Note: the PDK is modified. The flow below ran on ASAP7 with modified .lib files, in which the cells' delays, pin capacitances and power were randomly rescaled. The results are therefore not those of the original ASAP7. The other PDK files (.lef, .gds, wire RC) are unchanged.

$ cat config.mk
export PLATFORM = asap7
export DESIGN_NAME = lsu_stage_flat
export DESIGN_NICKNAME = d
export VERILOG_FILES = /design/src/rtl/lsu_pkg.sv /design/src/rtl/lsu_if.sv /design/src/rtl/lsu_align.sv /design/src/rtl/lsu_stage.sv /design/src/flat_wrapper.sv
export SDC_FILE = /design/constraint.sdc
export NUM_CORES = 1
export LEC_CHECK = 0
export BC_NLDM_LIB_FILES = /design/modified/asap7sc7p5t_AO_RVT_FF_nldm_211120.lib /design/modified/asap7sc7p5t_INVBUF_RVT_FF_nldm_220122.lib /design/modified/asap7sc7p5t_OA_RVT_FF_nldm_211120.lib /design/modified/asap7sc7p5t_SIMPLE_RVT_FF_nldm_211120.lib /design/modified/asap7sc7p5t_SEQ_RVT_FF_nldm_220123.lib
export BUFFER_PORTS_ARGS = -buffer_cell BUFx3_ASAP7_75t_R
export CAP_MARGIN = 10
export CORE_AREA = 0.5 0.5 16.4 11.9
export CORNER = BC
export DETAILED_ROUTE_END_ITERATION = 8
export DIE_AREA = 0 0 16.9 12.4
export HOLD_SLACK_MARGIN = 10.0
export PLACE_DENSITY = 0.82
export SLEW_MARGIN = 20
export SYNTH_ARGS = -nofsm -noshare
export SYNTH_HDL_FRONTEND = slang
export SYNTH_HIERARCHICAL = 1
export SYNTH_MINIMUM_KEEP_SIZE = 0
export SYNTH_SLANG_ARGS = --single-unit
$ cat constraint.sdc
# times in ps, capacitances in fF
create_clock -name clk -period 220 [get_ports clk]
set_input_delay 44 -clock clk [delete_from_list [all_inputs] [get_ports clk]]
set_output_delay 44 -clock clk [all_outputs]
set_load 0.5 [all_outputs]
$ cat src/rtl/lsu_pkg.sv
// Shared types and constants for the load/store stage.
package lsu_pkg;

    localparam int LANES  = 4;
    localparam int BYTE_W = 8;
    localparam int HALF_W = 16;
    localparam int WORD_W = 32;

    typedef enum logic [1:0] {
        SIZE_BYTE = 2'b00,
        SIZE_HALF = 2'b01,
        SIZE_WORD = 2'b10,
        SIZE_RSVD = 2'b11
    } size_e;

    typedef enum logic [1:0] {
        ST_IDLE,
        ST_REQ,
        ST_RESP
    } state_e;

    function automatic logic misaligned(size_e size, logic [1:0] addr_lo);
        return ((size == SIZE_HALF) && addr_lo[0]) ||
               ((size == SIZE_WORD) && (addr_lo != 2'b00));
    endfunction

endpackage

$ cat src/rtl/lsu_if.sv
// Execute-side op handshake plus memory bus; master is the LSU, slave is its environment.
interface lsu_if;
    import lsu_pkg::*;

    logic              op_valid;
    logic              op_ready;
    logic              op_we;
    logic [1:0]        op_size;
    logic              op_signed;
    logic [WORD_W-1:0] addr;
    logic [WORD_W-1:0] wdata;
    logic              done;
    logic [WORD_W-1:0] rd_data;
    logic              err;
    logic              stall;
    logic              mem_req;
    logic              mem_we;
    logic [WORD_W-1:0] mem_addr;
    logic [LANES-1:0]  mem_be;
    logic [WORD_W-1:0] mem_wdata;
    logic              mem_ack;
    logic [WORD_W-1:0] mem_rdata;

    modport master (
        input  op_valid, op_we, op_size, op_signed, addr, wdata, mem_ack, mem_rdata,
        output op_ready, done, rd_data, err, stall,
               mem_req, mem_we, mem_addr, mem_be, mem_wdata
    );

    modport slave (
        output op_valid, op_we, op_size, op_signed, addr, wdata, mem_ack, mem_rdata,
        input  op_ready, done, rd_data, err, stall,
               mem_req, mem_we, mem_addr, mem_be, mem_wdata
    );
endinterface

$ cat src/rtl/lsu_align.sv
// Combinational lane logic: byte enables, store replication, load extraction and extension.
module lsu_align
    import lsu_pkg::*;
(
    input  size_e             size,
    input  logic              sign_ext,
    input  logic [1:0]        addr_lo,
    input  logic [WORD_W-1:0] wdata,
    input  logic [WORD_W-1:0] rdata,
    output logic [LANES-1:0]  be,
    output logic [WORD_W-1:0] wdata_rep,
    output logic [WORD_W-1:0] load_data
);

    logic [BYTE_W-1:0] byte_sel;
    logic [HALF_W-1:0] half_sel;

    always_comb begin
        byte_sel  = rdata[{addr_lo, 3'b000} +: BYTE_W];
        half_sel  = addr_lo[1] ? rdata[WORD_W-1:HALF_W] : rdata[HALF_W-1:0];
        be        = '0;
        wdata_rep = '0;
        load_data = '0;
        case (size)
            SIZE_BYTE: begin
                be        = 4'b0001 << addr_lo;
                wdata_rep = {LANES{wdata[BYTE_W-1:0]}};
                load_data = {{(WORD_W-BYTE_W){sign_ext & byte_sel[BYTE_W-1]}}, byte_sel};
            end
            // Half ignores addr[0]; it is only trapped when the misalign trap is built in.
            SIZE_HALF: begin
                be        = addr_lo[1] ? 4'b1100 : 4'b0011;
                wdata_rep = {2{wdata[HALF_W-1:0]}};
                load_data = {{(WORD_W-HALF_W){sign_ext & half_sel[HALF_W-1]}}, half_sel};
            end
            SIZE_WORD: begin
                be        = 4'b1111;
                wdata_rep = wdata;
                load_data = rdata;
            end
            default: ;
        endcase
    end

endmodule

$ cat src/rtl/lsu_stage.sv
// Load/store stage: accepts one op, runs a single memory transaction with timeout, reports done/err.
// Optional LSU_MISALIGN_TRAP_EN turns misaligned half/word ops into immediate errors.
//
// state   | meaning
// IDLE    | op_ready=1, waiting for op_valid
// REQ     | mem_req held until mem_ack or timeout
// RESP    | done pulse, err/rd_data presented
module lsu_stage
    import lsu_pkg::*;
#(
    parameter int TIMEOUT_CYCLES = 255
) (
    input  logic   clk,
    input  logic   rst_n,
    lsu_if.master  bus
);

    localparam logic [15:0] CNT_LOAD = 16'(TIMEOUT_CYCLES - 1);

    state_e            state_q, state_d;
    logic              we_q;
    logic              sign_q;
    size_e             size_q;
    logic [WORD_W-1:0] addr_q;
    logic [WORD_W-1:0] wdata_q;
    logic [WORD_W-1:0] rdata_q;
    logic              err_q;
    logic [15:0]       cnt_q;

    logic              accept;
    logic              timeout;
    logic              bad_op;
    logic [LANES-1:0]  be;
    logic [WORD_W-1:0] wdata_rep;
    logic [WORD_W-1:0] load_data;

    always_comb begin
        bad_op = (size_e'(bus.op_size) == SIZE_RSVD);
`ifdef LSU_MISALIGN_TRAP_EN
        bad_op = bad_op | misaligned(size_e'(bus.op_size), bus.addr[1:0]);
`endif
    end

    always_ff @(posedge clk or negedge rst_n) begin
        if (!rst_n) state_q <= ST_IDLE;
        else        state_q <= state_d;
    end

    always_comb begin
        state_d      = state_q;
        accept       = 1'b0;
        timeout      = 1'b0;
        bus.op_ready = 1'b0;
        bus.stall    = 1'b1;
        bus.mem_req  = 1'b0;
        bus.done     = 1'b0;
        case (state_q)
            ST_IDLE: begin
                bus.op_ready = 1'b1;
                bus.stall    = 1'b0;
                if (bus.op_valid) begin
                    accept  = 1'b1;
                    state_d = bad_op ? ST_RESP : ST_REQ;
                end
            end
            ST_REQ: begin
                bus.mem_req = 1'b1;
                // An ack on the terminal-count cycle still completes normally.
                if (bus.mem_ack) begin
                    state_d = ST_RESP;
                end else if (cnt_q == 16'd0) begin
                    timeout = 1'b1;
                    state_d = ST_RESP;
                end
            end
            ST_RESP: begin
                bus.done = 1'b1;
                state_d  = ST_IDLE;
            end
            default: state_d = ST_IDLE;
        endcase
    end

    always_ff @(posedge clk or negedge rst_n) begin
        if (!rst_n) begin
            we_q    <= 1'b0;
            sign_q  <= 1'b0;
            size_q  <= SIZE_BYTE;
            addr_q  <= '0;
            wdata_q <= '0;
            rdata_q <= '0;
            err_q   <= 1'b0;
            cnt_q   <= '0;
        end else if (accept) begin
            we_q    <= bus.op_we;
            sign_q  <= bus.op_signed;
            size_q  <= size_e'(bus.op_size);
            addr_q  <= bus.addr;
            wdata_q <= bus.wdata;
            rdata_q <= '0;
            err_q   <= bad_op;
            cnt_q   <= CNT_LOAD;
        end else if (state_q == ST_REQ) begin
            if (bus.mem_ack)  rdata_q <= we_q ? '0 : load_data;
            else if (timeout) err_q   <= 1'b1;
            else              cnt_q   <= cnt_q - 16'd1;
        end
    end

    lsu_align u_align (
        .size      (size_q),
        .sign_ext  (sign_q),
        .addr_lo   (addr_q[1:0]),
        .wdata     (wdata_q),
        .rdata     (bus.mem_rdata),
        .be        (be),
        .wdata_rep (wdata_rep),
        .load_data (load_data)
    );

    assign bus.mem_addr  = {addr_q[WORD_W-1:2], 2'b00};
    assign bus.mem_be    = (state_q == ST_REQ) ? be : '0;
    assign bus.mem_we    = (state_q == ST_REQ) && we_q;
    assign bus.mem_wdata = wdata_rep;
    assign bus.err       = (state_q == ST_RESP) && err_q;
    assign bus.rd_data   = rdata_q;

endmodule

$ cat src/flat_wrapper.sv
// flat-port wrapper written by rule: the top's interface ports become plain ports
module lsu_stage_flat import lsu_pkg::*;
#(
    parameter int TIMEOUT_CYCLES = 255
)
  (clk, rst_n, bus_op_valid, bus_op_we, bus_op_size, bus_op_signed, bus_addr, bus_wdata, bus_mem_ack, bus_mem_rdata, bus_op_ready, bus_done, bus_rd_data, bus_err, bus_stall, bus_mem_req, bus_mem_we, bus_mem_addr, bus_mem_be, bus_mem_wdata);
  lsu_if bus_i ();
  input  logic clk;
  input  logic rst_n;
  input wire logic [$bits(bus_i.op_valid)-1:0] bus_op_valid;
  input wire logic [$bits(bus_i.op_we)-1:0] bus_op_we;
  input wire logic [$bits(bus_i.op_size)-1:0] bus_op_size;
  input wire logic [$bits(bus_i.op_signed)-1:0] bus_op_signed;
  input wire logic [$bits(bus_i.addr)-1:0] bus_addr;
  input wire logic [$bits(bus_i.wdata)-1:0] bus_wdata;
  input wire logic [$bits(bus_i.mem_ack)-1:0] bus_mem_ack;
  input wire logic [$bits(bus_i.mem_rdata)-1:0] bus_mem_rdata;
  output wire logic [$bits(bus_i.op_ready)-1:0] bus_op_ready;
  output wire logic [$bits(bus_i.done)-1:0] bus_done;
  output wire logic [$bits(bus_i.rd_data)-1:0] bus_rd_data;
  output wire logic [$bits(bus_i.err)-1:0] bus_err;
  output wire logic [$bits(bus_i.stall)-1:0] bus_stall;
  output wire logic [$bits(bus_i.mem_req)-1:0] bus_mem_req;
  output wire logic [$bits(bus_i.mem_we)-1:0] bus_mem_we;
  output wire logic [$bits(bus_i.mem_addr)-1:0] bus_mem_addr;
  output wire logic [$bits(bus_i.mem_be)-1:0] bus_mem_be;
  output wire logic [$bits(bus_i.mem_wdata)-1:0] bus_mem_wdata;
  assign bus_i.op_valid = bus_op_valid;
  assign bus_i.op_we = bus_op_we;
  assign bus_i.op_size = bus_op_size;
  assign bus_i.op_signed = bus_op_signed;
  assign bus_i.addr = bus_addr;
  assign bus_i.wdata = bus_wdata;
  assign bus_i.mem_ack = bus_mem_ack;
  assign bus_i.mem_rdata = bus_mem_rdata;
  assign bus_op_ready = bus_i.op_ready;
  assign bus_done = bus_i.done;
  assign bus_rd_data = bus_i.rd_data;
  assign bus_err = bus_i.err;
  assign bus_stall = bus_i.stall;
  assign bus_mem_req = bus_i.mem_req;
  assign bus_mem_we = bus_i.mem_we;
  assign bus_mem_addr = bus_i.mem_addr;
  assign bus_mem_be = bus_i.mem_be;
  assign bus_mem_wdata = bus_i.mem_wdata;
  lsu_stage #(.TIMEOUT_CYCLES(TIMEOUT_CYCLES)) u_core (.clk(clk), .rst_n(rst_n), .bus(bus_i));
endmodule
$ cat asap7_excerpts/config.mk
# Some lines of asap7/config.mk
# The design's config.mk overrides what is set with ?=.
export DONT_USE_CELLS          = *x1p*_ASAP7* *xp*_ASAP7*
export DONT_USE_CELLS          += SDF* ICG*
export IO_PLACER_H             ?= M4
export IO_PLACER_V             ?= M5
export MIN_ROUTING_LAYER       ?= M2
export MIN_CLK_ROUTING_LAYER   ?= M4
export MAX_ROUTING_LAYER       ?= M7
$ cat asap7_excerpts/tech.lef
# Some lines of asap7/lef/asap7_tech_1x_201209.lef
LAYER M2
  TYPE ROUTING ;
  DIRECTION HORIZONTAL ;
  WIDTH 0.018 ;
  PITCH 0.045 0.036 ;
END M2
LAYER M3
  TYPE ROUTING ;
  DIRECTION VERTICAL ;
  PITCH 0.036 ;
  WIDTH 0.018 ;
END M3
LAYER M4
  TYPE ROUTING ;
  DIRECTION HORIZONTAL ;
  PITCH 0.048 ;
  WIDTH 0.024 ;
END M4
LAYER M5
  TYPE ROUTING ;
  DIRECTION VERTICAL ;
  PITCH 0.048 ;
  WIDTH 0.024 ;
END M5
LAYER M6
  TYPE ROUTING ;
  DIRECTION HORIZONTAL ;
  PITCH 0.064 ;
  WIDTH 0.032 ;
END M6
LAYER M7
  TYPE ROUTING ;
  DIRECTION VERTICAL ;
  PITCH 0.064 ;
  WIDTH 0.032 ;
  TYPE ROUTING ;
  DIRECTION VERTICAL ;
END M7
# Some lines of asap7/lef/asap7sc7p5t_28_R_1x_220121a.lef
SITE asap7sc7p5t
  CLASS CORE ;
  SIZE 0.054 BY 0.270 ;
END asap7sc7p5t
$ cat asap7_excerpts/setRC.tcl
# Some lines of asap7/setRC.tcl
# kohm/um and fF/um, for estimates until the routed wires are extracted.
set_layer_rc -layer M2 -resistance 4.62311E-02 -capacitance 1.84542E-01
set_layer_rc -layer M3 -resistance 3.63251E-02 -capacitance 1.53955E-01
set_layer_rc -layer M4 -resistance 2.03083E-02 -capacitance 1.89434E-01
set_layer_rc -layer M5 -resistance 1.93005E-02 -capacitance 1.71593E-01
set_layer_rc -layer M6 -resistance 1.18619E-02 -capacitance 1.76146E-01
set_layer_rc -layer M7 -resistance 1.25311E-02 -capacitance 1.47030E-01
set_wire_rc -signal -resistance 3.23151E-02 -capacitance 1.73323E-01
set_wire_rc -clock -resistance 5.13971E-02 -capacitance 1.44549E-01
$ cat asap7_excerpts/modified/cells.lib
/* modified .lib (not the original values) */
/* An excerpt, not the whole library; the values are the modified ones that the flow read. Cells:
   for some kinds of gate, the type with the most total area after synthesis of the first run. Some
   cells of the worst setup path after layout of the first run are included. Delay tables are given
   for some arcs of that path, cut to the rows and columns near its slews and loads. Of an arc's
   conditions, only those that set its delay on the path are kept. Further tables are examples, with
   their first few index points only. All files have the units and conditions of the first.
   Everything else is left out. */
/* /design/modified/asap7sc7p5t_AO_RVT_FF_nldm_211120.lib (modified) */
library (asap7sc7p5t_AO_RVT_FF_nldm_211120) {
  delay_model : table_lookup;
  capacitive_load_unit (1,ff);
  leakage_power_unit : "1pW";
  time_unit : "1ps";
  voltage_unit : "1V";
  input_threshold_pct_fall : 50;
  input_threshold_pct_rise : 50;
  nom_voltage : 0.77;
  output_threshold_pct_fall : 50;
  output_threshold_pct_rise : 50;
  slew_lower_threshold_pct_fall : 10;
  slew_lower_threshold_pct_rise : 10;
  slew_upper_threshold_pct_fall : 90;
  slew_upper_threshold_pct_rise : 90;
  lu_table_template (delay_template_7x7_x1) {
    variable_1 : input_net_transition;
    variable_2 : total_output_net_capacitance;
  }
  power_lut_template (power_template_7x7_x1) {
    variable_1 : input_transition_time;
    variable_2 : total_output_net_capacitance;
  }
  cell (AO21x1_ASAP7_75t_R) {
    area : 0.08748;
    leakage_power () {
      value : 86.936;
    }
    pin (Y) {
      direction : output;
      function : "(A1 * A2) + (B)";
      max_capacitance : 46.08;
      timing () {
        related_pin : "B";
        timing_sense : positive_unate;
        timing_type : combinational;
        when : "(!A1 * A2)";
        cell_fall (delay_template_7x7_x1) {
          index_1 ("5, 10, 20");
          index_2 ("0.72, 1.44, 2.88");
          values ( \
            "14.9859, 17.1689, 20.9613", \
            "16.1007, 18.2854, 22.0666", \
            "18.1893, 20.3957, 24.1997" \
          );
        }
      }
      internal_power () {
        related_pin : "B";
        when : "(!A1 * !A2)";
        rise_power (power_template_7x7_x1) {
          index_1 ("5, 10");
          index_2 ("0.72, 1.44");
          values ( \
            "0.117089, 0.122598", \
            "0.111467, 0.116" \
          );
        }
      }
    }
    pin (A1) {
      direction : input;
      capacitance : 0.886611;
      rise_capacitance : 0.886611;
      fall_capacitance : 0.874584;
    }
    pin (A2) {
      direction : input;
      capacitance : 0.906867;
      rise_capacitance : 0.906867;
      fall_capacitance : 0.906621;
    }
    pin (B) {
      direction : input;
      capacitance : 0.907282;
      rise_capacitance : 0.89635;
      fall_capacitance : 0.907282;
    }
  }
}
/* /design/modified/asap7sc7p5t_INVBUF_RVT_FF_nldm_220122.lib (modified) */
library (asap7sc7p5t_INVBUF_RVT_FF_nldm_211120) {
  lu_table_template (delay_template_7x7_x1) {
    variable_1 : input_net_transition;
    variable_2 : total_output_net_capacitance;
  }
  cell (BUFx2_ASAP7_75t_R) {
    area : 0.0729;
    leakage_power () {
      value : 83.4995;
    }
    pin (Y) {
      direction : output;
      function : "A";
      max_capacitance : 92.16;
    }
    pin (A) {
      direction : input;
      capacitance : 0.68091;
      rise_capacitance : 0.68091;
      fall_capacitance : 0.680513;
    }
  }
  cell (BUFx6f_ASAP7_75t_R) {
    area : 0.1458;
    pin (Y) {
      direction : output;
      function : "A";
      max_capacitance : 184.32;
      timing () {
        related_pin : "A";
        timing_sense : positive_unate;
        timing_type : combinational;
        cell_fall (delay_template_7x7_x1) {
          index_1 ("10, 20");
          index_2 ("2.88, 5.76");
          values ( \
            "15.1026, 16.932", \
            "18.5779, 20.4357" \
          );
        }
      }
    }
    pin (A) {
      direction : input;
      capacitance : 1.57313;
      rise_capacitance : 1.57313;
      fall_capacitance : 1.56895;
    }
  }
  cell (INVx1_ASAP7_75t_R) {
    area : 0.04374;
    leakage_power () {
      value : 33.5947;
    }
    pin (Y) {
      direction : output;
      function : "!A";
      max_capacitance : 46.08;
    }
    pin (A) {
      direction : input;
      capacitance : 0.806785;
      rise_capacitance : 0.80674;
      fall_capacitance : 0.806785;
    }
  }
  cell (INVx2_ASAP7_75t_R) {
    area : 0.05832;
    pin (Y) {
      direction : output;
      function : "!A";
      max_capacitance : 92.16;
      timing () {
        related_pin : "A";
        timing_sense : negative_unate;
        timing_type : combinational;
        cell_fall (delay_template_7x7_x1) {
          index_1 ("10, 20");
          index_2 ("5.76, 11.52");
          values ( \
            "10.1525, 16.2837", \
            "12.8774, 19.1194" \
          );
        }
      }
    }
    pin (A) {
      direction : input;
      capacitance : 1.55813;
      rise_capacitance : 1.557;
      fall_capacitance : 1.55813;
    }
  }
}
/* /design/modified/asap7sc7p5t_OA_RVT_FF_nldm_211120.lib (modified) */
library (asap7sc7p5t_OA_RVT_FF_nldm_211120) {
  lu_table_template (delay_template_7x7_x1) {
    variable_1 : input_net_transition;
    variable_2 : total_output_net_capacitance;
  }
  cell (OA21x2_ASAP7_75t_R) {
    area : 0.10206;
    leakage_power () {
      value : 190.613;
    }
    pin (Y) {
      direction : output;
      function : "(A1 * B) + (A2 * B)";
      max_capacitance : 92.16;
      timing () {
        related_pin : "A1";
        timing_sense : positive_unate;
        timing_type : combinational;
        cell_rise (delay_template_7x7_x1) {
          index_1 ("5, 10");
          index_2 ("1.44, 2.88, 5.76");
          values ( \
            "16.2535, 18.8833, 23.3879", \
            "17.7722, 20.4027, 24.9038" \
          );
        }
      }
    }
    pin (A1) {
      direction : input;
      capacitance : 0.69256;
      rise_capacitance : 0.683334;
      fall_capacitance : 0.69256;
    }
    pin (A2) {
      direction : input;
      capacitance : 0.726309;
      rise_capacitance : 0.726309;
      fall_capacitance : 0.726232;
    }
    pin (B) {
      direction : input;
      capacitance : 0.71268;
      rise_capacitance : 0.71268;
      fall_capacitance : 0.704762;
    }
  }
}
/* /design/modified/asap7sc7p5t_SIMPLE_RVT_FF_nldm_211120.lib (modified) */
library (asap7sc7p5t_SIMPLE_RVT_FF_nldm_250407) {
  lu_table_template (delay_template_7x7) {
    variable_1 : input_net_transition;
    variable_2 : total_output_net_capacitance;
  }
  power_lut_template (power_template_7x7) {
    variable_1 : input_transition_time;
    variable_2 : total_output_net_capacitance;
  }
  cell (AND2x2_ASAP7_75t_R) {
    area : 0.08748;
    cell_leakage_power : 148.965;
    leakage_power () {
      value : 148.965;
    }
    pin (Y) {
      direction : output;
      function : "(A * B)";
      max_capacitance : 92.16;
      timing () {
        related_pin : "B";
        timing_sense : positive_unate;
        timing_type : combinational;
        cell_fall (delay_template_7x7) {
          index_1 ("5, 10");
          index_2 ("1.44, 2.88");
          values ( \
            "13.9294, 16.1726", \
            "15.5715, 17.8149" \
          );
        }
      }
      internal_power () {
        related_pin : "B";
        rise_power (power_template_7x7) {
          index_1 ("5, 10, 20");
          index_2 ("1.44, 2.88, 5.76");
          values ( \
            "0.854662, 0.883202, 0.910672", \
            "0.841738, 0.866685, 0.896935", \
            "0.825474, 0.840905, 0.873307" \
          );
        }
      }
    }
    pin (A) {
      direction : input;
      capacitance : 0.678632;
      rise_capacitance : 0.678632;
      fall_capacitance : 0.665083;
    }
    pin (B) {
      direction : input;
      capacitance : 0.692413;
      rise_capacitance : 0.691367;
      fall_capacitance : 0.692413;
    }
  }
  cell (NAND2x1_ASAP7_75t_R) {
    area : 0.08748;
    cell_leakage_power : 89.0878;
    leakage_power () {
      value : 89.0878;
    }
    pin (Y) {
      direction : output;
      function : "(!A) + (!B)";
      max_capacitance : 46.08;
      timing () {
        related_pin : "A";
        timing_sense : negative_unate;
        timing_type : combinational;
        cell_rise (delay_template_7x7) {
          index_1 ("5, 10");
          index_2 ("0.72, 1.44, 2.88");
          values ( \
            "9.84877, 12.3916, 17.3346", \
            "11.9304, 14.4884, 19.465" \
          );
        }
      }
    }
    pin (A) {
      direction : input;
      capacitance : 1.20846;
      rise_capacitance : 1.20846;
      fall_capacitance : 1.17075;
    }
    pin (B) {
      direction : input;
      capacitance : 1.21022;
      rise_capacitance : 1.20841;
      fall_capacitance : 1.21022;
    }
  }
  cell (NOR2x1_ASAP7_75t_R) {
    area : 0.08748;
    cell_leakage_power : 79.3601;
    leakage_power () {
      value : 79.3601;
    }
    pin (Y) {
      direction : output;
      function : "(!A * !B)";
      max_capacitance : 46.08;
      timing () {
        related_pin : "A";
        timing_sense : negative_unate;
        timing_type : combinational;
        cell_rise (delay_template_7x7) {
          index_1 ("5, 10");
          index_2 ("0.72, 1.44");
          values ( \
            "5.35426, 6.84497", \
            "6.316, 7.85429" \
          );
        }
      }
    }
    pin (A) {
      direction : input;
      capacitance : 1.08944;
      rise_capacitance : 1.05275;
      fall_capacitance : 1.08944;
    }
    pin (B) {
      direction : input;
      capacitance : 1.10419;
      rise_capacitance : 1.10419;
      fall_capacitance : 1.10223;
    }
  }
  cell (OR3x1_ASAP7_75t_R) {
    area : 0.08748;
    cell_leakage_power : 93.1926;
    leakage_power () {
      value : 93.1926;
    }
    pin (Y) {
      direction : output;
      function : "(A) + (B) + (C)";
      max_capacitance : 46.08;
      timing () {
        related_pin : "A";
        timing_sense : positive_unate;
        timing_type : combinational;
        cell_rise (delay_template_7x7) {
          index_1 ("5, 10");
          index_2 ("0.72, 1.44, 2.88");
          values ( \
            "7.68886, 9.2909, 12.2937", \
            "8.77199, 10.3761, 13.3846" \
          );
        }
      }
    }
    pin (A) {
      direction : input;
      capacitance : 0.732138;
      rise_capacitance : 0.732138;
      fall_capacitance : 0.730763;
    }
    pin (B) {
      direction : input;
      capacitance : 0.686769;
      rise_capacitance : 0.673635;
      fall_capacitance : 0.686769;
    }
    pin (C) {
      direction : input;
      capacitance : 0.72382;
      rise_capacitance : 0.709143;
      fall_capacitance : 0.72382;
    }
  }
  cell (TIEHIx1_ASAP7_75t_R) {
    area : 0.04374;
    cell_leakage_power : 1.26268;
    leakage_power () {
      value : 1.26268;
    }
    pin (H) {
      direction : output;
      function : "1";
    }
  }
  cell (XOR2x2_ASAP7_75t_R) {
    area : 0.16038;
    cell_leakage_power : 290.205;
    leakage_power () {
      value : 290.205;
    }
    pin (Y) {
      direction : output;
      function : "(A * !B) + (!A * B)";
      max_capacitance : 92.16;
      timing () {
        related_pin : "A";
        timing_sense : non_unate;
        timing_type : combinational;
        cell_rise (delay_template_7x7) {
          index_1 ("5, 10");
          index_2 ("1.44, 2.88, 5.76");
          values ( \
            "28.1651, 31.3172, 36.6832", \
            "29.9542, 33.1114, 38.4762" \
          );
        }
      }
    }
    pin (A) {
      direction : input;
      capacitance : 1.15516;
      rise_capacitance : 1.06571;
      fall_capacitance : 1.15516;
    }
    pin (B) {
      direction : input;
      capacitance : 1.25482;
      rise_capacitance : 1.25482;
      fall_capacitance : 1.24723;
    }
  }
}
/* /design/modified/asap7sc7p5t_SEQ_RVT_FF_nldm_220123.lib (modified) */
library (asap7sc7p5t_SEQ_RVT_FF_nldm_220123) {
  lu_table_template (delay_template_7x7) {
    variable_1 : input_net_transition;
    variable_2 : total_output_net_capacitance;
  }
  power_lut_template (passive_power_template_7x1) {
    variable_1 : input_transition_time;
  }
  cell (DFFASRHQNx1_ASAP7_75t_R) {
    area : 0.37908;
    leakage_power () {
      value : 276.473;
    }
    pin (QN) {
      direction : output;
      function : "IQN";
      max_capacitance : 46.08;
      timing () {
        related_pin : "CLK";
        timing_sense : non_unate;
        timing_type : rising_edge;
        cell_rise (delay_template_7x7) {
          index_1 ("10, 20");
          index_2 ("1.44, 2.88, 5.76");
          values ( \
            "35.7008, 40.6584, 48.883", \
            "38.0028, 42.9599, 51.1871" \
          );
        }
      }
    }
    pin (CLK) {
      direction : input;
      capacitance : 0.664161;
      rise_capacitance : 0.664161;
      fall_capacitance : 0.663905;
      internal_power () {
        when : "(!D * !RESETN * !SETN * !QN)";
        rise_power (passive_power_template_7x1) {
          index_1 ("5, 10, 20");
          values ( \
            "0.264255, 0.260431, 0.256728" \
          );
        }
      }
    }
    pin (D) {
      direction : input;
      capacitance : 0.822926;
      rise_capacitance : 0.822926;
      fall_capacitance : 0.819075;
    }
    pin (RESETN) {
      direction : input;
      capacitance : 1.05984;
      rise_capacitance : 1.05984;
      fall_capacitance : 1.0564;
    }
    pin (SETN) {
      direction : input;
      capacitance : 1.53709;
      rise_capacitance : 1.53399;
      fall_capacitance : 1.53709;
    }
    ff (IQN,IQNN) {
      clear : "!SETN";
      clocked_on : "CLK";
      next_state : "!D";
      preset : "!RESETN";
    }
  }
}
# results with the modified .lib
# [After elaboration in Yosys (flattened, before gate mapping)]
# Cells that the tools add are included.
[totals] output_inout_bits=106 in_bits=104 reg_bits=119 wordCells=67
[op_classes] shift=2 muxes=32 bitwise=2 n_reduce_logical=12 addsub=1 n_eq_ne=9
[op_table] cell="$pmux W32 S3" count=2
[op_table] cell="$mux W32" count=4
[op_table] cell="$mux W16" count=5
[op_table] cell="$shiftx A32 B6 Y8" count=1
[op_table] cell="$logic_not A16 Y1" count=1
[op_table] cell="$sub A16 B1 Y16 const B" count=1
[op_table] cell="$mux W1" count=13
[op_table] cell="$pmux W4 S3" count=1
[op_table] cell="$mux W2" count=4
[op_table] cell="$mux W4" count=2
[op_table] cell="$eq A2 B2 Y1 const B" count=3
[op_table] cell="$reduce_and A3 Y1" count=2
[op_table] cell="$reduce_bool A2 Y1" count=3
[op_table] cell="$eq A2 B1 Y1 const B" count=2
[op_table] cell="$logic_not A2 Y1" count=2
[op_table] cell="$ne A2 B1 Y1 const B" count=2
[op_table] cell="$pmux W2 S2" count=1
[op_table] cell="$reduce_and A2 Y1" count=2
[op_table] cell="$shl A1 B2 Y4 const A" count=1
[op_table] cell="$ne A3 B2 Y1 const B" count=1
[op_table] cell="$and A1 B1 Y1" count=2
[op_table] cell="$logic_and A1 B1 Y1" count=2
[op_table] cell="$ne A2 B2 Y1 const B" count=1

# [Longest topological paths before layout]
# Gate-level depths: netlist of the first run.
[logic_depth] word_depth=8 depth_mapped=7 mapped_depth_nobuf=7

# [Modules after synthesis]
# The synthesis of the first run kept the hierarchy.
[modules_own_cells] mod="lsu_stage" cells_each=552 instances=1 seq_area_each_um2=45.111 area_per_inst_um2=79.986
[modules_own_cells] mod="lsu_align" cells_each=142 instances=1 seq_area_each_um2=0.000 area_per_inst_um2=14.099

# [Worst setup path before layout of the first run]
# Ideal clock, no wire load.
[synth_path] kind="register to output" from="register u_core.size_q[0]" to="output port bus_mem_be[2]" arrival_ps=154.3 slack_ps=21.7 t_required_ps=176.0 path_buffers=1 stages_incl_launch_ff=8 path_cell_list="DFFASRHQNx1 INVx1 INVx1 NAND2x1 AND3x1 BUFx2 OR2x2 AND3x1"
[synth_between] elab_chain_cells=3 word_cells_on_any_way=5 classes_between="eq/ne (2); mux (2); reduce/logical (1)"
[synth_rtl] element="from (decl)" line_no="lsu_stage.sv:23" text="size_e size_q;"
[synth_rtl] element="from (signal assigned)" line_no="lsu_stage.sv:97" text="size_q <= size_e'(bus.op_size);"
[synth_rtl] element="$eq A2 B2 Y1 (tied with other cells)" line_no="lsu_align.sv:24" text="case (size)"
[synth_rtl] element="$pmux W4 S3 (*)" line_no="lsu_align.sv:24"
[synth_rtl] element="via u_core.be[2]" line_no="lsu_stage.sv:33" text="logic [LANES-1:0] be;"
[synth_rtl] element="$mux W4 (*)" line_no="lsu_stage.sv:122" text="assign bus.mem_be = (state_q == ST_REQ) ? be : '0;"
[synth_rtl] element="to (decl)" line_no="flat_wrapper.sv:26" text="output wire logic [$bits(bus_i.mem_be)-1:0] bus_mem_be;"
# The timed path passes the listed nets; every way through them passes the cells marked *.

# [Worst setup path after layout of the first run]
[layout_path] from="register u_core.size_q[0]" to="output port bus_mem_wdata[15]"
[layout_between] elab_chain_cells=2 word_cells_on_any_way=4 classes_between="eq/ne (2); mux (1); reduce/logical (1)"
[layout_rtl] element="$eq A2 B2 Y1 (tied with other cells)" line_no="lsu_align.sv:24"
[layout_rtl] element="$pmux W32 S3 (*)" line_no="lsu_align.sv:24"
[layout_rtl] element="to (decl)" line_no="flat_wrapper.sv:27" text="output wire logic [$bits(bus_i.mem_wdata)-1:0] bus_mem_wdata;"
# Every way passes the cells marked *; elsewhere a longest branch is shown, timed or not.

# [The excerpt's cells in the synthesized netlist of the first run]
[synth_cell_usage] lib_cell="DFFASRHQNx1" count=119 total_area_um2=45.111
[synth_cell_usage] lib_cell="AND2x2" count=113 total_area_um2=9.885
[synth_cell_usage] lib_cell="AO21x1" count=113 total_area_um2=9.885
[synth_cell_usage] lib_cell="INVx1" count=117 total_area_um2=5.118
[synth_cell_usage] lib_cell="BUFx2" count=62 total_area_um2=4.520
[synth_cell_usage] lib_cell="OA21x2" count=11 total_area_um2=1.123
[synth_cell_usage] lib_cell="NAND2x1" count=9 total_area_um2=0.787
[synth_cell_usage] lib_cell="NOR2x1" count=6 total_area_um2=0.525
[synth_cell_usage] lib_cell="BUFx6f" count=3 total_area_um2=0.437
[synth_cell_usage] lib_cell="OR3x1" count=5 total_area_um2=0.437
[synth_cell_usage] lib_cell="XOR2x2" count=2 total_area_um2=0.321
[synth_cell_usage] lib_cell="INVx2" count=1 total_area_um2=0.058
[synth_cell_usage] lib_cell="TIEHIx1" count=1 total_area_um2=0.044
[synth_cell_usage] lib_cell="other types (24)" count=132 total_area_um2=15.834
[synth_cell_usage] lib_cell="all cells" count=694 total_area_um2=94.085

# [Worst setup path after layout of the first run, arc by arc]
# Extracted parasitics: loads include the wires, and delays are computed at the effective capacitance, not at the whole load.
[layout_path_start] kind="register to output" launch_clk_at_ps=75.4
[layout_arcs] lib_cell="DFFASRHQNx1" pins="CLK->QN" edge_in_out="rise->rise" wire_delay_in_ps=0.0 input_slew_ps=15.2 load_cap_fF=1.57 cell_delay_ps=37.3
[layout_arcs] lib_cell="INVx2" pins="A->Y" edge_in_out="rise->fall" wire_delay_in_ps=0.1 input_slew_ps=16.3 load_cap_fF=6.48 cell_delay_ps=12.5
[layout_arcs] lib_cell="BUFx6f" pins="A->Y" edge_in_out="fall->fall" wire_delay_in_ps=0.3 input_slew_ps=17.9 load_cap_fF=5.70 cell_delay_ps=19.2
[layout_arcs] lib_cell="AND2x2" pins="A->Y" edge_in_out="fall->fall" wire_delay_in_ps=1.2 input_slew_ps=10.7 load_cap_fF=1.00 cell_delay_ps=16.0
[layout_arcs] lib_cell="AO21x1" pins="B->Y" edge_in_out="fall->fall" wire_delay_in_ps=0.1 input_slew_ps=6.2 load_cap_fF=1.04 cell_delay_ps=16.2
[layout_arcs] lib_cell="AND2x2" pins="B->Y" edge_in_out="fall->fall" wire_delay_in_ps=0.1 input_slew_ps=9.0 load_cap_fF=2.49 cell_delay_ps=16.8
[layout_arcs] lib_cell="AO21x1" pins="B->Y" edge_in_out="fall->fall" wire_delay_in_ps=0.2 input_slew_ps=10.5 load_cap_fF=1.46 cell_delay_ps=18.4
[layout_arcs] lib_cell="BUFx3" pins="A->Y" edge_in_out="fall->fall" wire_delay_in_ps=0.2 input_slew_ps=10.9 load_cap_fF=0.68 cell_delay_ps=14.9
[layout_capture] arrival_ps=228.9 t_required_ps=176.0 slack_ps=-52.9

# results with the modified .lib
==> metrics.cfg, run 1 <==
[synth]
synth-warning-count=34
parity_gate_share_of_the_synthesized_area_counting_xor_and_xnor_cells=0.005114
syn_area_per_cell_um2=0.1356
synth_cell_types=37
synth.ff_latch_count=119
post_synth_design_cell_area_um2=94.09
synth.yosys.seq_area_share=0.4795
synth-compound-area-share=0.2376
yosys.area_share.adder=0
yosys.area_share.simple=0.1644
synth_comb_area_leader=compound AO/OA/AOI/OAI gates
synthCells=694

[status]
failed_checks=negative setup slack
outcome=complete, but fails checks

[place]
dpl.hpwl_um=1576
routability_congestion_estimate=0.5689
preCtsSetupSlack_ps=16.17
io_buffer_count=207

[sta]
rsz0062_at_grt=true
finalSetupViolations=41
fmax_mhz=3664
final_max_slew_viol_count=0
smallest_setup_slack_after_layout_ps=-52.90
fin_worst_skew_ps=4.450
final_hold_viol_count=0
min_period_ps=272.9
slew_headroom=0.7201
tightest_slew_ps=89.56
final.period_utilization=1.240

[floorplan]
core_region_area_um2=179.4
placement_rows=42
floorplan.die.width_um=16.90
die_h_um=12.40
io_pins=210
design.die.area_um2=209.6
initial_core_util=0.5244

[detailed_routing]
avgViaCountPerCell=6.639
drc_errors=0
wl_um=2531
wl_per_cell_um=1.962
first_pass_iters=4
vias=8564
drt_first_iter_violations=185
ant_nets=0

[global_route]
grt_start_max_net_pins=76
first_pass_grt_wire_length_um=3963
grt-ovfl-total=0
grt.total_usage=0.1509
via_count_of_the_first_global_routing_pass=8121

[run]
maxCapViolCount=0

[critical_path]
timing.critical_path.buf_inv=3
critical_path_required_ps=176
critPathLaunch=u_core/size_q[0]
timing.critical_path.max_delay_family=buffers and inverters
sort_of_element_at_the_start_of_the_critical_path=flop
path_cells=INVx2, BUFx6f, AND2x2, AO21x1, AND2x2, AO21x1, BUFx3
crit_path_top_delay_cell=DFFASRHQNx1
crit_end=bus_mem_wdata[15]
reg2reg_setup_slack_ps=9
arrival_ps=229
reg2reg_from=u_core/size_q[0]
worst_r2r_endpoint=u_core/bus.rd_data[30]
reg2reg_depth=8
worstSetupEndpointType=output port
max_stage_delay_ps=37
path_depth=7
worst-setup-path-type=flop to output port
path_max_fanout=6

[pwr]
clock_power_share=0.248
p_int_mw=3.982
p_sw_mw=2.092
ir_worst_vdd_mv=32.65
p_seq_frac=0.178
power_density_nw_per_um2=43390
p_sw_frac=0.3444
p_comb_frac=0.574
total_leakage_power_nw=93.56

[clock_network]
number_of_buffers_created_by_cts=17
clockRootBuffer=BUFx4
clk-insertion-delay-late_ps=76
cts_htree_levels=4
cts.clk_slew.worst_paths_ps=15
tritoncts=done
clock-sinks=119
clock_tree.buffer_depth=2

[layout]
layout.cells.most_common_list=BUFx3 (237), BUFx2 (171), DFFASRHQNx1 (119), TIEHIx1 (119), AO21x1 (113)
n_antenna_cell=0
mostFrequentLayoutCell=BUFx3
fin_util=0.7802
finish.net_count=1297
share_of_final_layout_standard_cells_stronger_than_drive_strength_1=0.5249
area.growth.synth_to_final_pct=48.78

[min_path]
worst_hold_path_type=input port to async pin

-- worst min-delay path, cell delays in order --
cell	delay, ps
BUFx2	11
BUFx3	21
BUFx6f	26
-- sequential cells by signal, summed over array words and instances (netlist names) --
| signal | count |
|---|---|
| u_core/addr_q | 32 |
| u_core/bus.rd_data | 32 |
| u_core/cnt_q | 16 |
| u_core/err_q | 1 |
| u_core/sign_q | 1 |
| u_core/size_q | 2 |
| u_core/state_q | 2 |
| u_core/wdata_q | 32 |
| u_core/we_q | 1 |
-- per-stage QoR --
stage                     hold slack (ps)  total power, mW  cells  cell area [um2]  setup TNS [ps]
after floorplan                     29.63            3.249    813            99.29               0
after global placement              35.10            4.170   1072            118.7               0
after detailed placement            34.86            4.191   1072            118.7               0
after CTS                           10.14            5.972   1286            139.2           -1678
after global routing                10.13            6.227   1290            140.0           -1972
final                               11.32            6.074   1290            140.0           -1651
-- synth_stat cells (all sizes together) --
library cell | number | share of area
OAI22 | 1 | 0.0015
AND3 | 21 | 0.020
AO221 | 9 | 0.014
BUF | 69 | 0.057
AND2 | 113 | 0.11
XOR2 | 2 | 0.0034
OA21 | 11 | 0.012
NAND2 | 9 | 0.0084
AOI21 | 8 | 0.0099
INV | 119 | 0.056
XNOR2 | 1 | 0.0017
NAND3 | 1 | 0.0017
TIEHI | 1 | 0.00046
OR3 | 5 | 0.0046
OA211 | 3 | 0.0037
OA22 | 1 | 0.0015
AO222 | 7 | 0.013
OR4 | 2 | 0.0022
OR2 | 2 | 0.0019
AO22 | 41 | 0.057
NOR2 | 6 | 0.0056
AND4 | 10 | 0.011
OAI21 | 6 | 0.0074
AO21 | 124 | 0.12
DFFASRHQN | 119 | 0.48
AND5 | 2 | 0.0043
TIELO | 1 | 0.00046
-- metal layers --
layer | wire length (um) | part of all wire | GRT usage | vias up
M1 | - | - | - | 3133
M2 | 821 | 0.32 | 0.3444 | 4518
M3 | 1240 | 0.49 | 0.3055 | 792
M4 | 394 | 0.16 | 0.05835 | 121
M5 | 75 | 0.030 | 0.03237 | 0
M6 | 0 | 0 | 0 | 0
M7 | 0 | 0 | 0 | -
-- kinds of logic (layout without fill, tap and decap cells) --
kind of cell,count (synthesis),count (layout)
AO/OA/AOI/OAI,211,211
buffers and inverters,188,581
AND/OR/NAND/NOR,171,171
flip-flops,119,119
XOR/XNOR,3,3
other,2,121
-- worst min path at each step --
stage / from / end / depth (start not counted)
floorplan: rst_n / u_core/addr_q[0] / 0
global placement: u_core/cnt_q[15] / u_core/cnt_q[15] / 1
detailed placement: u_core/cnt_q[15] / u_core/cnt_q[15] / 1
CTS: bus_op_we / u_core/we_q / 4
global route: bus_wdata[21] / u_core/wdata_q[21] / 4
finish: rst_n / u_core/wdata_q[3] / 3
-- layout make-up --
type / count / area [um2]
clock buffer: 22 / 5.234
multi-input combinational: 385 / 38.77
tie: 121 / 5.293
fill: 818 / 39.44
sequential: 119 / 45.11
inverter: 119 / 5.351
clock inverter: 10 / 0.9185
tap: 84 / 2.449
timing repair buffer: 430 / 36.86
-- power by group through the flow --
stage                     Clock, mW  Combinational [mW]  Sequential [mW]
final                          1.51                3.49             1.08
after global routing           1.53                3.60             1.09
after CTS                      1.50                3.39             1.08
after detailed placement          0                3.10             1.09
after global placement            0                3.09             1.08
after floorplan                   0                2.17             1.08
-- repair_timing --
item,in CTS,in global routing
pin swaps,7,4
setup buffers,9,1
resized for setup,25,7
gates cloned,4,1
endpoints found under the hold margin,116,2
setup endpoints to repair,39,90
hold buffers,169,2
(Power assumes the default switching activity.)
==> run 2: changes to the inputs <==
--- a/config.mk
+++ b/config.mk
@@ -8,12 +8,14 @@
 export BC_NLDM_LIB_FILES = /design/modified/asap7sc7p5t_AO_RVT_FF_nldm_211120.lib /design/modified/asap7sc7p5t_INVBUF_RVT_FF_nldm_220122.lib /design/modified/asap7sc7p5t_OA_RVT_FF_nldm_211120.lib /design/modified/asap7sc7p5t_SIMPLE_RVT_FF_nldm_211120.lib /design/modified/asap7sc7p5t_SEQ_RVT_FF_nldm_220123.lib
 export BUFFER_PORTS_ARGS = -buffer_cell BUFx3_ASAP7_75t_R
 export CAP_MARGIN = 10
-export CORE_AREA = 0.5 0.5 16.4 11.9
+export CELL_PAD_IN_SITES_DETAIL_PLACEMENT = 1
+export CELL_PAD_IN_SITES_GLOBAL_PLACEMENT = 1
+export CORE_AREA = 0.5 0.5 18.5 13.4
 export CORNER = BC
 export DETAILED_ROUTE_END_ITERATION = 8
-export DIE_AREA = 0 0 16.9 12.4
+export DIE_AREA = 0 0 19 13.9
 export HOLD_SLACK_MARGIN = 10.0
-export PLACE_DENSITY = 0.82
+export PLACE_DENSITY_LB_ADDON = 0.1
 export SLEW_MARGIN = 20
 export SYNTH_ARGS = -nofsm -noshare
 export SYNTH_HDL_FRONTEND = slang
# results with the modified .lib
==> metrics.cfg, run 2 (same netlist as run 1, synthesis figures left out) <==
[status]
outcome=complete, but fails checks
failed_checks=negative setup slack

[layout]
post-route-cell-area_um2=140.6  ; +0.44%
layout.cells.most_common_list=BUFx3 (238), BUFx2 (188), DFFASRHQNx1 (119), TIEHIx1 (119), AO21x1 (113)
stdcell_count=1314  ; +1.9%
n_antenna_cell=0  ; unchanged
finish.net_count=1311  ; +1.1%
fin_util=0.6180  ; -0.1622
mostFrequentLayoutCell=BUFx3
nFillCells=1819  ; +120%
share_of_final_layout_standard_cells_stronger_than_drive_strength_1=0.5270  ; +0.002174
area.growth.synth_to_final_pct=49.43

[sta]
fin_worst_skew_ps=5.415  ; +0.9645 ps
rsz0062_at_grt=true
worst_hold_margin_ps=14.16  ; +2.848 ps
finalSetupViolations=40  ; -2.4%
min_period_ps=274.2  ; +1.298 ps
slew_headroom=0.5799  ; -0.1402
tightest_slew_ps=134.4  ; +44.87 ps
smallest_setup_slack_after_layout_ps=-54.19  ; -1.298 ps
final.period_utilization=1.246  ; +0.005900
final_hold_viol_count=0  ; unchanged
final_max_slew_viol_count=0  ; unchanged
fmax_mhz=3647  ; -0.47%
totalNegativeSetupSlack_ps=-1779  ; -127.1 ps

[floorplan]
io_pins=210  ; unchanged
placement_rows=47  ; +12%
design.die.area_um2=264.1  ; +26%
core_region_area_um2=227.5  ; +27%
die_h_um=13.90  ; +12%
floorplan.die.width_um=19  ; +12%
initial_core_util=0.4135  ; -0.1108

[detailed_routing]
avgViaCountPerCell=6.546  ; -1.4%
wl_um=2846  ; +12%
detailroute.wirelength.m4_um=268  ; -32%
vias=8601  ; +0.43%
first_pass_iters=3  ; -1
drc_errors=0  ; unchanged
ant_nets=0  ; unchanged
drt_first_iter_violations=257  ; +39%
m2_length_um=1011  ; +23%
wl_per_cell_um=2.166  ; +10%
m3_length_um=1462  ; +18%

[pwr]
power_density_nw_per_um2=42360  ; -2.4%
ir_worst_vdd_mv=12.79  ; -61%
total_leakage_power_nw=93.25  ; -0.34%
total_power_mw=5.955  ; -2.0%

[place]
routability_congestion_estimate=0.5720  ; +0.54%
io_buffer_count=207  ; unchanged
preCtsSetupSlack_ps=12.35  ; -3.827 ps
postPlaceCellArea_um2=119.3  ; +0.49%
dpl.hpwl_um=1823  ; +16%
dp_cells=1084  ; +1.1%

[clock_network]
tritoncts=done
clockRootBuffer=BUFx4
clock_tree.buffer_depth=2  ; unchanged
clock-sinks=119  ; unchanged
cts_htree_levels=4  ; unchanged
number_of_buffers_created_by_cts=17  ; unchanged
cts.clk_slew.worst_paths_ps=14  ; about the same
clk-insertion-delay-late_ps=77  ; +2 ps

[critical_path]
worstSetupEndpointType=output port
critPathLaunch=u_core/size_q[0]
worst-setup-path-type=flop to output port
sort_of_element_at_the_start_of_the_critical_path=flop
critical_path_required_ps=176  ; about the same
reg2reg_from=u_core/state_q[1]
path_max_fanout=7  ; +1
arrival_ps=230  ; about the same

[global_route]
via_count_of_the_first_global_routing_pass=8589  ; +5.8%
grt-ovfl-total=0  ; unchanged
first_pass_grt_wire_length_um=4381  ; +11%
grt_start_max_net_pins=49  ; -36%
grt.total_usage=0.1319  ; -0.01894

[min_path]
worst_hold_path_type=input port to async pin

[run]
maxCapViolCount=0  ; unchanged

## run 2: cell count changes in the layout (fill, tap and decap cells not counted), sizes merged
cell	previous run	this run
BUF	452	467
INV	129	128
## run 2: per-layer routing
layer / vias up / track usage / share of wire
M5: 0 / 0.03656 / 0.036
M3: 582 / 0.2777 / 0.51
M1: 3161 / - / -
M7: - / 0 / 0
M2: 4711 / 0.2798 / 0.36
M6: 0 / 0 / 0
M4: 147 / 0.05009 / 0.094
## run 2: what timing repair did
action | 4_1_cts | 5_1_grt
endpoints found under the setup margin | 39 | 43
setup buffers | 5 | 1
gates resized for setup | 13 | 11
gates cloned | 2 | 2
endpoints found under the hold margin | 126 | 12
hold buffers | 175 | 13
pin swaps | 2 | 2
## run 2: final timing paths
check	slack (ps)	to	cells after the start
worst max-delay path	-54	bus_mem_wdata[11]	7
worst min-delay path	14	u_core/addr_q[26]	3
worst max register to register	2	u_core/wdata_q[9]	6
worst min register to register	35	u_core/cnt_q[15]	1
max in group asynchronous	147	u_core/bus.rd_data[22]	3
min in group clk	14	u_core/bus.rd_data[30]	4
## run 2: power by group
group / total, mW / internal (mW) / switching (mW) / leakage (nW)
Combinational: 3.46 / 1.99 / 1.47 / 68.9
Clock: 1.41 / 0.957 / 0.454 / 5.17
Sequential: 1.08 / 0.943 / 0.137 / 19.1
## run 2: cell type report
type                    count  area [um2]  share of cell area
flip-flops and latches    119       45.11              0.3209
multi-input cells         385       38.86              0.2764
repair buffers            444       37.51              0.2668
inverters                 119       5.336             0.03795
tie cells                 121       5.293             0.03764
clock buffers              23       5.030             0.03578
well taps                  94       2.741             0.01950
clock inverters             9      0.7144            0.005081
## run 2: critical path, stage by stage, from the launching register on
cell and delay [ps]:
DFFASRHQNx1 38, INVx2 11, BUFx6f 19, AND2x2 18, AO21x1 15, AND2x2 16, AO21x1 18, BUFx3 15
==> run 3: changes to the inputs <==
--- a/config.mk
+++ b/config.mk
@@ -8,7 +8,7 @@
 export BC_NLDM_LIB_FILES = /design/modified/asap7sc7p5t_AO_RVT_FF_nldm_211120.lib /design/modified/asap7sc7p5t_INVBUF_RVT_FF_nldm_220122.lib /design/modified/asap7sc7p5t_OA_RVT_FF_nldm_211120.lib /design/modified/asap7sc7p5t_SIMPLE_RVT_FF_nldm_211120.lib /design/modified/asap7sc7p5t_SEQ_RVT_FF_nldm_220123.lib
 export BUFFER_PORTS_ARGS = -buffer_cell BUFx3_ASAP7_75t_R
 export CAP_MARGIN = 10
-export CELL_PAD_IN_SITES_DETAIL_PLACEMENT = 1
+export CELL_PAD_IN_SITES_DETAIL_PLACEMENT = 0
 export CELL_PAD_IN_SITES_GLOBAL_PLACEMENT = 1
 export CORE_AREA = 0.5 0.5 18.5 13.4
 export CORNER = BC
# results with the modified .lib
==> metrics.cfg, run 3 (same netlist as run 1, synthesis figures left out) <==
[status]
outcome=complete, but fails checks
failed_checks=negative setup slack

[critical_path]
worstSetupEndpointType=output port
sort_of_element_at_the_start_of_the_critical_path=flop
arrival_ps=229  ; -2 ps
critical_path_required_ps=176  ; about the same
worst-setup-path-type=flop to output port
path_max_fanout=6  ; -1

[sta]
min_period_ps=272.5  ; -1.687 ps
final_max_slew_viol_count=0  ; unchanged
slew_headroom=0.5905  ; +0.01062
final_hold_viol_count=0  ; unchanged
smallest_setup_slack_after_layout_ps=-52.51  ; +1.687 ps
fmax_mhz=3670  ; +0.62%
finalSetupViolations=38  ; -5.0%
fin_worst_skew_ps=6.283  ; +0.8678 ps
tightest_slew_ps=131.0  ; -3.397 ps
final.period_utilization=1.239  ; -0.007670
rsz0062_at_grt=true

[detailed_routing]
first_pass_iters=4  ; +1
drc_errors=0  ; unchanged
ant_nets=0  ; unchanged
vias=8349  ; -2.9%
m2_length_um=921  ; -8.9%
wl_per_cell_um=1.846  ; -15%
avgViaCountPerCell=6.408  ; -2.1%
m3_length_um=1156  ; -21%
drt_first_iter_violations=208  ; -19%
wl_um=2405  ; -15%
detailroute.wirelength.m4_um=230  ; -14%

[pwr]
p_int_mw=4.071  ; +4.7%
power_density_nw_per_um2=43500  ; +2.7%
p_sw_frac=0.3369  ; -0.01005
ir_worst_vdd_mv=13.61  ; +6.4%
p_sw_mw=2.068  ; about the same
p_seq_frac=0.174  ; -0.007
clock_power_share=0.256  ; +0.019
p_comb_frac=0.570  ; -0.012
total_power_mw=6.138  ; +3.1%
total_leakage_power_nw=94.84  ; +1.7%

[layout]
area.growth.synth_to_final_pct=49.98
stdcell_count=1303  ; -0.84%
n_antenna_cell=0  ; unchanged
mostFrequentLayoutCell=BUFx3
finish.net_count=1300  ; -0.84%
layout.cells.most_common_list=BUFx3 (236), BUFx2 (175), DFFASRHQNx1 (119), TIEHIx1 (119), AO21x1 (113)
share_of_final_layout_standard_cells_stronger_than_drive_strength_1=0.5269  ; about the same

[clock_network]
number_of_buffers_created_by_cts=17  ; unchanged
clockRootBuffer=BUFx4
cts.clk_slew.worst_paths_ps=16  ; +2 ps
clock-sinks=119  ; unchanged
clk-insertion-delay-late_ps=77  ; about the same
cts_htree_levels=4  ; unchanged
tritoncts=done
clock_tree.buffer_depth=2  ; unchanged

[place]
routability_congestion_estimate=0.5720  ; unchanged
io_buffer_count=207  ; unchanged
dpl.hpwl_um=1686  ; -7.5%
dp_cells=1084  ; unchanged

[run]
maxCapViolCount=0  ; unchanged

[global_route]
grt-ovfl-total=0  ; unchanged
via_count_of_the_first_global_routing_pass=8051  ; -6.3%
grt_start_max_net_pins=49  ; unchanged
grt.total_usage=0.1119  ; -0.01998
first_pass_grt_wire_length_um=3803  ; -13%

[floorplan]
floorplan.die.width_um=19  ; unchanged
placement_rows=47  ; unchanged
design.die.area_um2=264.1  ; unchanged
core_region_area_um2=227.5  ; unchanged
io_pins=210  ; unchanged
initial_core_util=0.4135  ; unchanged
die_h_um=13.90  ; unchanged

[min_path]
worst_hold_path_type=input port to flop

run 3: changes by cell type in the layout (fill, tap and decap cells not counted), sizes merged:
| cell | before | now |
|---|---|---|
| INV | 128 | 129 |
| BUF | 467 | 455 |
run 3: per-stage QoR:
step | hold slack [ps] | cell area [um2] | TNS (ps) | utilization | setup WS, ps
2_1_floorplan | 29.63 | 99.29 | 0 | - | 21.71
3_3_place_gp | 34.50 | 119.3 | 0 | 0.5243 | 16.94
3_5_place_dp | 34.09 | 119.3 | 0 | 0.5243 | 14.38
4_1_cts | 10.12 | 139.5 | -1664 | 0.6130 | -50.25
5_1_grt | 10.21 | 141.1 | -1878 | 0.6202 | -58.34
6_report | 13.47 | 141.1 | -1568 | 0.6202 | -52.51
run 3: cell type report:
class	instances	area, um2
Fill cell	1224	86.40
Clock inverter	10	0.9040
Tap cell	94	2.741
Clock buffer	22	5.555
Multi-Input combinational cell	385	39.22
Sequential cell	119	45.11
Tie cell	121	5.293
Timing Repair Buffer	433	36.95
Inverter	119	5.336
run 3: what timing repair did:
action / CTS / global route
setup endpoints to repair: 38 / 41
pin swaps: 1 / 7
setup buffers: 8 / 1
hold endpoints to repair: 125 / 7
hold buffers: 168 / 7
resized for setup: 21 / 19
gates cloned: 1 / 2
run 3: layer usage:
metal | global-route usage | vias up | part of all wire
M7 | 0 | - | 0
M6 | 0 | 0 | 0
M5 | 0.03062 | 0 | 0.040
M4 | 0.03901 | 143 | 0.096
M3 | 0.2181 | 571 | 0.48
M2 | 0.2623 | 4496 | 0.38
M1 | - | 3139 | -
run 3: worst paths after layout:
path	startpoint	depth (start not counted)	slack, ps	endpoint
worst min register to register	u_core/cnt_q[15]	1	35	u_core/cnt_q[15]
worst max register to register	u_core/size_q[0]	8	8	u_core/bus.rd_data[27]
worst max-delay path	u_core/size_q[0]	7	-53	bus_mem_wdata[15]
max in group asynchronous	rst_n	3	148	u_core/bus.rd_data[30]
min in group asynchronous	rst_n	3	14	u_core/addr_q[15]
worst min-delay path	bus_mem_rdata[20]	4	13	u_core/bus.rd_data[20]
run 3: power groups by stage:
stage	Sequential (mW)	Combinational (mW)	Clock [mW]
after CTS	1.07	3.38	1.58
after global placement	1.08	3.13	0
final	1.07	3.50	1.57
after floorplan	1.08	2.17	0
after global routing	1.08	3.62	1.61
after detailed placement	1.08	3.14	0
run 3: critical path: stages (launching register included):
cell and delay [ps]:
DFFASRHQNx1 37, INVx2 12, BUFx6f 19, AND2x4 16, AO21x1 15, AND2x2 17, AO21x1 19, BUFx3 16
